--- src/rtl/can_rx_msg_buffer_pkg.sv ---
// Shared types and register-map constants for the CAN receive message buffer.
package can_rx_pkg;

   typedef struct packed {
      logic [10:0] id;
      logic        rtr;
      logic [3:0]  dlc;
      logic [63:0] data;
   } frame_t;

   typedef enum logic [0:0] {
      ST_IDLE   = 1'b0,
      ST_UPDATE = 1'b1
   } state_t;

   localparam int N_WORDS = 4;

   localparam int CTRL  = 0;
   localparam int IDDLC = 1;
   localparam int DLO   = 2;
   localparam int DHI   = 3;

   localparam int POP_BIT      = 0;
   localparam int OVF_CLR_BIT  = 1;
   localparam int VALID_BIT    = 8;
   localparam int OVF_BIT      = 9;
   localparam int COUNT_LSB    = 16;
   localparam int DROP_CNT_LSB = 24;

   function automatic logic [31:0] id_word(input frame_t f);
      return {12'b0, f.dlc, f.rtr, 4'b0, f.id};
   endfunction

endpackage

--- src/rtl/can_rx_msg_buffer_if.sv ---
// Frame-decoder and register-interface signals seen by the RX message buffer.
interface can_rx_msg_buffer_if;
   logic              frm_valid_i;
   logic [10:0]       frm_id_i;
   logic              frm_rtr_i;
   logic [3:0]        frm_dlc_i;
   logic [63:0]       frm_data_i;
   logic [3:0][31:0]  reg_data_o;
   logic              new_data_o;
   logic [3:0][31:0]  reg_data_i;

   modport master (
      output frm_valid_i, frm_id_i, frm_rtr_i, frm_dlc_i, frm_data_i, reg_data_i,
      input  reg_data_o, new_data_o
   );

   modport slave (
      input  frm_valid_i, frm_id_i, frm_rtr_i, frm_dlc_i, frm_data_i, reg_data_i,
      output reg_data_o, new_data_o
   );
endinterface

--- src/rtl/can_rx_msg_buffer_sync_fifo.sv ---
// Generic synchronous FIFO with first-word fall-through head and occupancy count.
module sync_fifo #(
   parameter int WIDTH = 8,
   parameter int DEPTH = 8,
   parameter int CNT_W = $clog2(DEPTH) + 1
) (
   input  logic             clk,
   input  logic             rst_n,
   input  logic             i_push,
   input  logic             i_pop,
   input  logic [WIDTH-1:0] i_data,
   output logic [WIDTH-1:0] o_data,
   output logic             o_full,
   output logic             o_empty,
   output logic [CNT_W-1:0] o_count
);
   localparam int PTR_W = $clog2(DEPTH);

   logic [WIDTH-1:0] r_mem [DEPTH];
   logic [PTR_W-1:0] r_wr_ptr;
   logic [PTR_W-1:0] r_rd_ptr;
   logic [CNT_W-1:0] r_count;
   logic             w_do_push;
   logic             w_do_pop;

   assign o_full    = (r_count == CNT_W'(DEPTH));
   assign o_empty   = (r_count == '0);
   assign o_count   = r_count;
   assign o_data    = r_mem[r_rd_ptr];
   // A pop frees a slot in the same cycle, so a full FIFO still accepts a push alongside it.
   assign w_do_pop  = i_pop && !o_empty;
   assign w_do_push = i_push && (!o_full || w_do_pop);

   always_ff @(posedge clk) begin
      if (w_do_push && rst_n) begin
         r_mem[r_wr_ptr] <= i_data;
      end
   end

   always_ff @(posedge clk) begin
      if (!rst_n) begin
         r_wr_ptr <= '0;
         r_rd_ptr <= '0;
         r_count  <= '0;
      end else begin
         if (w_do_push) r_wr_ptr <= r_wr_ptr + PTR_W'(1);
         if (w_do_pop)  r_rd_ptr <= r_rd_ptr + PTR_W'(1);
         case ({w_do_push, w_do_pop})
            2'b10:   r_count <= r_count + CNT_W'(1);
            2'b01:   r_count <= r_count - CNT_W'(1);
            default: r_count <= r_count;
         endcase
      end
   end
endmodule

--- src/rtl/can_rx_msg_buffer.sv ---
// Queues received CAN frames and mirrors head frame plus status into a 4-word register image.
//   state     | meaning
//   ST_IDLE   | image current; software commands in CTRL are accepted
//   ST_UPDATE | new_data_o high; register interface loads the image this cycle
module can_rx_msg_buffer
   import can_rx_pkg::*;
#(
   parameter int DEPTH = 8,
   parameter int CNT_W = $clog2(DEPTH) + 1
) (
   input  logic                clk,
   input  logic                rst_n,
   can_rx_msg_buffer_if.slave  bus
);
   state_t           r_state;
   state_t           w_state_nxt;
   logic             r_dirty;
   logic             w_dirty_nxt;
   logic             r_ovf;
   logic [7:0]       r_drop_cnt;

   logic             w_cmd_pop;
   logic             w_cmd_clr;
   logic             w_pop;
   logic             w_push;
   logic             w_drop;
   logic             w_event;
   frame_t           w_frm_in;
   frame_t           w_head;
   logic             w_full;
   logic             w_empty;
   logic [CNT_W-1:0] w_count;
   logic [3:0][31:0] w_image;
   logic             w_unused_reg;

   assign w_frm_in = '{id: bus.frm_id_i, rtr: bus.frm_rtr_i, dlc: bus.frm_dlc_i, data: bus.frm_data_i};

   // Command bits linger in CTRL until the next image load, so they only count in IDLE.
   assign w_cmd_pop = (r_state == ST_IDLE) && bus.reg_data_i[CTRL][POP_BIT];
   assign w_cmd_clr = (r_state == ST_IDLE) && bus.reg_data_i[CTRL][OVF_CLR_BIT];
   assign w_pop     = w_cmd_pop && !w_empty;
   assign w_push    = bus.frm_valid_i && (!w_full || w_pop);
   assign w_drop    = bus.frm_valid_i && w_full && !w_pop;
   assign w_event   = bus.frm_valid_i || w_cmd_pop || w_cmd_clr;

   assign w_unused_reg = ^{bus.reg_data_i[CTRL][31:2], bus.reg_data_i[IDDLC],
                           bus.reg_data_i[DLO], bus.reg_data_i[DHI]};

   sync_fifo #(
      .WIDTH ($bits(frame_t)),
      .DEPTH (DEPTH),
      .CNT_W (CNT_W)
   ) u_fifo (
      .clk     (clk),
      .rst_n   (rst_n),
      .i_push  (w_push),
      .i_pop   (w_pop),
      .i_data  (w_frm_in),
      .o_data  (w_head),
      .o_full  (w_full),
      .o_empty (w_empty),
      .o_count (w_count)
   );

   always_comb begin
      w_state_nxt = r_state;
      w_dirty_nxt = r_dirty || w_event;
      case (r_state)
         ST_IDLE: begin
            if (r_dirty || w_event) w_state_nxt = ST_UPDATE;
         end
         ST_UPDATE: begin
            if (!w_event) begin
               w_state_nxt = ST_IDLE;
               w_dirty_nxt = 1'b0;
            end
         end
         default: begin
            w_state_nxt = ST_IDLE;
            w_dirty_nxt = 1'b0;
         end
      endcase
   end

   always_ff @(posedge clk) begin
      if (!rst_n) begin
         r_state    <= ST_IDLE;
         r_dirty    <= 1'b0;
         r_ovf      <= 1'b0;
         r_drop_cnt <= '0;
      end else begin
         r_state <= w_state_nxt;
         r_dirty <= w_dirty_nxt;
         if (w_drop)         r_ovf <= 1'b1;
         else if (w_cmd_clr) r_ovf <= 1'b0;
         if (w_drop && (r_drop_cnt != 8'hFF)) r_drop_cnt <= r_drop_cnt + 8'd1;
      end
   end

   always_comb begin
      w_image = '0;
      w_image[CTRL][VALID_BIT]                 = !w_empty;
      w_image[CTRL][OVF_BIT]                   = r_ovf;
      w_image[CTRL][COUNT_LSB +: 8]            = 8'(w_count);
      w_image[CTRL][DROP_CNT_LSB +: 8]         = r_drop_cnt;
      if (!w_empty) begin
         w_image[IDDLC] = id_word(w_head);
         w_image[DLO]   = w_head.data[31:0];
         w_image[DHI]   = w_head.data[63:32];
      end
   end

   assign bus.reg_data_o = w_image;
   assign bus.new_data_o = (r_state == ST_UPDATE);
endmodule

--- src/flat_wrapper.sv ---
// flat-port wrapper written by rule: the top's interface ports become plain ports
module can_rx_msg_buffer_flat import can_rx_pkg::*;
#(
   parameter int DEPTH = 8,
   parameter int CNT_W = $clog2(DEPTH) + 1
)
  (clk, rst_n, bus_frm_valid_i, bus_frm_id_i, bus_frm_rtr_i, bus_frm_dlc_i, bus_frm_data_i, bus_reg_data_i, bus_reg_data_o, bus_new_data_o);
  can_rx_msg_buffer_if bus_i ();
  input  logic clk;
  input  logic rst_n;
  input wire logic [$bits(bus_i.frm_valid_i)-1:0] bus_frm_valid_i;
  input wire logic [$bits(bus_i.frm_id_i)-1:0] bus_frm_id_i;
  input wire logic [$bits(bus_i.frm_rtr_i)-1:0] bus_frm_rtr_i;
  input wire logic [$bits(bus_i.frm_dlc_i)-1:0] bus_frm_dlc_i;
  input wire logic [$bits(bus_i.frm_data_i)-1:0] bus_frm_data_i;
  input wire logic [$bits(bus_i.reg_data_i)-1:0] bus_reg_data_i;
  output wire logic [$bits(bus_i.reg_data_o)-1:0] bus_reg_data_o;
  output wire logic [$bits(bus_i.new_data_o)-1:0] bus_new_data_o;
  assign bus_i.frm_valid_i = bus_frm_valid_i;
  assign bus_i.frm_id_i = bus_frm_id_i;
  assign bus_i.frm_rtr_i = bus_frm_rtr_i;
  assign bus_i.frm_dlc_i = bus_frm_dlc_i;
  assign bus_i.frm_data_i = bus_frm_data_i;
  assign bus_i.reg_data_i = bus_reg_data_i;
  assign bus_reg_data_o = bus_i.reg_data_o;
  assign bus_new_data_o = bus_i.new_data_o;
  can_rx_msg_buffer #(.DEPTH(DEPTH), .CNT_W(CNT_W)) u_core (.clk(clk), .rst_n(rst_n), .bus(bus_i));
endmodule
--- config.mk ---
export PLATFORM = ihp-sg13g2
export DESIGN_NAME = can_rx_msg_buffer_flat
export DESIGN_NICKNAME = d
export VERILOG_FILES = /design/src/rtl/can_rx_msg_buffer_pkg.sv /design/src/rtl/can_rx_msg_buffer_if.sv /design/src/rtl/can_rx_msg_buffer_sync_fifo.sv /design/src/rtl/can_rx_msg_buffer.sv /design/src/flat_wrapper.sv
export SDC_FILE = /design/constraint.sdc
export NUM_CORES = 1
export LEC_CHECK = 0
export BUFFER_PORTS_ARGS = -buffer_cell sg13g2_buf_2
export CAP_MARGIN = 0
export CORE_UTILIZATION = 30
export CTS_CLUSTER_DIAMETER = 30
export DETAILED_ROUTE_END_ITERATION = 10
export SYNTH_ARGS = -nofsm -noshare
export SYNTH_HDL_FRONTEND = slang
export SYNTH_SLANG_ARGS = --single-unit
--- constraint.sdc ---
create_clock -name clk -period 1.1 [get_ports clk]
set_input_delay 0.055 -clock clk [delete_from_list [all_inputs] [get_ports clk]]
set_output_delay 0.055 -clock clk [all_outputs]
set_load 0.02 [all_outputs]
After elaboration in Yosys (flattened, before gate mapping). Memories as Yosys holds them, arrays and structs flattened. A register that Yosys moved wholly into a read port is not among the register bits. Cells that the tools add are included.

Word-level logic and storage cells: 52. Input bits: 211. Output and inout port bits: 129. Memories kept: 1. RAM bits: 640. Register bits after elaboration: 21.

Bitwise logic cells: 1. Muxes and demuxes: 13. Equality and inequality tests: 4. Add/sub/neg operators: 5. Reductions and logical operators: 21.

Memories: u_core.u_fifo.r_mem (words 8, width 80, read ports 1, clocked after Yosys merged registers in 1, wr ports 1, line can_rx_msg_buffer_sync_fifo.sv:19) `logic [WIDTH-1:0] r_mem [DEPTH];`.

Operators by type and width (number): $mux 96 (1); $logic_and 1x1->1 (10); $add 8x1->8 const B (1); $mux 1 (8); $ne 8x8->1 const B (1); $pmux 4 s2 (1); $add 3x1->3 const B (2); $mux 3 (2); $logic_or 1x1->1 (5); $add 4x1->4 const B (1); $eq 4x4->1 const B (1); $logic_not 4->1 (1); $reduce_bool 2->1 (2); $sub 4x1->4 const B (1); $logic_not 1->1 (3); $eq 2x1->1 const B (1); $eq 2x2->1 const B (1); $pmux 1 s2 (1); $not 1->1 (1).

Longest topological paths before layout.
Depth after elaboration: 9. Mapped depth: 9. Gate-level depth less buffers: 5.

Hierarchy. Synthesis repeated with hierarchy kept, for this count alone.

Cell total of the unflattened synthesis: 2006. Area total of the unflattened synthesis: 58051.7 um^2.

By module, submodules not included: sync_fifo (cells each 1814, sequential area each 31989.7 um^2, instances 1, area each 55956.1 um^2); can_rx_msg_buffer (cells each 192, sequential area each 489.9 um^2, instances 1, area each 2095.6 um^2).

Worst setup path after synthesis. No wires, ideal clock.

Kind: flip-flop to flip-flop. Start point: register, netlist name u_core.r_dirty. End point: memory u_core.u_fifo.r_mem[3][10] (netlist name). Required time: 982 ps. Library setup time: 118 ps. Cell stages (with the launch flop): 10. Clock period less this slack: 1311 ps. Buffers on the path: 5. Slack: -211 ps. Data arrival time: 1193 ps. Cells stage by stage: dfrbpq_1 -> nand2b_2 -> buf_8 -> and3_1 -> buf_8 -> or4_1 -> buf_8 -> buf_16 -> buf_16 -> mux2_1.

RTL lines (line): end: declaration (can_rx_msg_buffer_sync_fifo.sv:19).

==> metrics.cfg <==
[timing]
worstMarginPinSlew_ns = 0.221
skew_ns = 0.0248
finalCritPeriodShare = 1.42
slew_headroom = 0.912
setup_viol = 742
drv_fanout = 1
final.min_clock_period_ns = 1.56
slew_viol_final = 0
fin_ws_ns = -0.459
rsz0062_at_grt = true
hold_viol = 0
clock.fmax_mhz = 641

[finish]
layout-drive-gt1-share = 0.284
diodes = 0
stdcell_area_um2 = 88200
fin_nets = 3667
fill_cells = 10000
final_cell_count_no_fill = 3633
syn_to_final_growth_pct = 54.1
final_core_util = 0.465

[power_and_ir_drop]
irDropWorstVdd_mv = 37.7
intPower_mw = 81.1
power.switching_mw = 17.2
swShare = 0.175
seqPwrFrac = 0.385
power_density_nw_per_um2 = 1110
clkPwrFrac = 0.530
total_leakage_power_nw = 7390
combinationalPowerShare = 0.084

[floorplanning]
well_tap_count = 0
coreArea_um2 = 190000
initial_core_util = 0.302
die-height_um = 472
dieArea_um2 = 223000
die_width_um = 472
io-pin-count = 340
rows = 115

[clocking]
clock_sinks = 663
clk_pin_slew_ns = 0.02
htreeDepth = 5
clock_path_buffers = 4
cts_tree = built
cts_buffers = 261
cts-root-buf = buf_16
insertion_delay_ns = 0.42

[detailed_routing]
routed_via_density = 5.29
dr.pass1.iters = 5
vias = 19200
drtIter0Drc = 644
drc = 0
drt_wl_total_um = 111000
wl_per_cell_um = 30.7
drtAntennaViolNets = 0

[yosys]
synth.distinct_cells = 33
synth_ff_type = dfrbpq_1
synth-seq-cells = 663
syn_avg_cell_area_um2 = 27.3
syn-cell-area_um2 = 57300
ys.warnings.count = 1
ys_seq_area_frac = 0.567
syn_inst = 2096

[run]
cap_violations = 0

[place]
dpl-instance-area_um2 = 65700
dp_slack_ns = -0.481
dpl.hpwl_um = 77900
dp_cells = 3026
port_buffers = 179
place_congestion = 0.482

[global_routing]
grt_pass1_vias = 21500
grt_pass1_wl_um = 165000
grt_max_degree = 17
grt.overflow.total = 0
track_usage = 0.0640
antenna_found_initial = 1

[run_status]
violations = fanout limit, setup timing
status = finished, violations left

[critical_path]
worst_ep_arrival_time_ns = 1.50
crit_top_cell = buf_16
cp_cell_sequence = buf_16, buf_16, buf_16, buf_16, mux4_1, nand2b_1, a21oi_2, buf_8
startpoint_type = flip-flop
slowest_stage = dfrbpq_2
cp_max_fo = 8
crit_family = buffers and inverters
slowest_delay_ns = 0.22
required_ns = 1.04
crit_buf_inv = 5
worstSetupPathType = reg -> out
endpoint_kind = primary output

[min_path]
hold_class = in -> reg

## worst register-to-register path: stages, from the launching register on
cell and delay [ns]:
dfrbpq_2 0.19, buf_1 0.08, nor3_2 0.04, and3_2 0.13
buf_2 0.09, buf_8 0.07, nor4_2 0.13, buf_4 0.16
buf_16 0.10, buf_2 0.09, buf_8 0.07, mux2_1 0.14
## state kept, by name, indices dropped and copies added, names as in the netlist, named ones only
signal and cells:
u_core.r_drop_cnt 8, u_core.u_fifo.r_mem 640, u_core.r_dirty 1, u_core.u_fifo.o_count 4, u_core.r_ovf 1, u_core.u_fifo.r_rd_ptr 3, u_core.u_fifo.r_wr_ptr 3
## synthesized netlist by cell type, types with 3 or more instances
master | n | area, um2
or4_1 | 5 | 72.6
and2_1 | 4 | 36.3
buf_8 | 51 | 1200
mux4_1 | 160 | 6100
buf_4 | 3 | 43.5
dfrbpq_1 | 663 | 32500
nand3_1 | 13 | 118
buf_2 | 26 | 236
nand4_1 | 8 | 87.1
buf_16 | 25 | 1130
and3_1 | 3 | 38.1
inv_1 | 12 | 65.3
nand2b_1 | 81 | 735
nand2_1 | 87 | 631
nor2_1 | 14 | 102
o21ai_1 | 6 | 54.4
buf_1 | 169 | 1230
mux2_1 | 645 | 11700
nor4_2 | 3 | 65.3
a21oi_1 | 89 | 807
nor3_1 | 9 | 81.6
## power by group through the flow
| stage | registers, mW | clock network (mW) | logic [mW] |
|---|---|---|---|
| after global placement | 38.0 | 0 | 6.51 |
| after floorplan | 37.6 | 0 | 4.78 |
| final | 37.9 | 52.1 | 8.29 |
| after CTS | 37.9 | 52.4 | 7.90 |
| after global routing | 38.1 | 53.7 | 8.94 |
| after detailed placement | 38.1 | 0 | 6.56 |
## kinds of logic after synthesis
| logic type | share of synthesized area |
|---|---|
| buf+inv | 0.0682 |
| flops | 0.567 |
| compound gates | 0.0157 |
| other cells | 0.000253 |
| mux | 0.311 |
| xor+xnor | 0.00101 |
| simple gates | 0.0368 |
## stage by stage
step | power (mW) | hold slack, ns | TNS (ns)
2_1_floorplan | 42.4 | 0.246 | -63.71
3_3_place_gp | 44.5 | 0.307 | -119.67
3_5_place_dp | 44.6 | 0.309 | -123.49
4_1_cts | 98.1 | 0.0348 | -174.09
5_1_grt | 101 | 0.0265 | -249.36
6_report | 98.3 | 0.119 | -158.28
## layout by cell type, fill, tap and decap left out, types with 6 or more instances in the layout
cell	netlist	final
tielo	1	34
buf_16	25	430
inv_1	12	58
dfrbpq_1	663	657
buf_2	26	151
mux4_1	160	160
nor2_1	14	14
dlygate4sd3_1	0	84
buf_8	51	219
o21ai_1	6	6
nor3_1	9	8
nand3_1	13	13
buf_1	169	94
inv_2	0	71
inv_4	0	8
a21oi_1	89	13
nand4_1	8	8
buf_4	3	12
a21oi_2	0	76
nand2_2	0	47
nand2b_1	81	81
nand2_1	87	40
tiehi	1	663
dfrbpq_2	0	6
mux2_1	645	645
## metal layers
metal   vias up  global-route usage  routed length, um
Metal1    10500                   -                  -
Metal3      149               0.105              48900
Metal2     8594               0.154              61500
Metal5        -                   0                 25
Metal4        4            0.000168                985
## final cells by class
class	count	area (um2)	area share
sequential	663	32500	0.368
multi-input combinational	1145	21500	0.243
timing repair buffer	676	14900	0.169
clock buffer	314	13400	0.152
tie	697	5060	0.0573
clock inverter	126	858	0.00973
inverter	12	78.0	0.000884
## path summary, 6_finish.rpt
path                                              start                                    end  slack [ns]  depth (start not counted)
setup / recovery                              flip-flop                     bus_reg_data_o[71]       -0.46                          8
hold / removal                          bus_frm_valid_i  u_core.u_fifo.o_count[0]$_SDFFE_PN0P_        0.12                          5
setup reg to reg  u_core.u_fifo.o_count[0]$_SDFFE_PN0P_   u_core.u_fifo.r_mem[2][54]$_DFFE_PP_       -0.32                         11
hold reg to reg    u_core.u_fifo.r_mem[6][65]$_DFFE_PP_   u_core.u_fifo.r_mem[6][65]$_DFFE_PP_        0.31                          1
## what timing repair did
action,in CTS,in global routing
hold buffers,83,1
resized for setup,382,192
pin swaps,62,38
setup endpoints to repair,728,743
cloned,0,0
setup buffers,41,69
hold endpoints to repair,648,1
No activity file was read; power rests on OpenSTA's default activity.
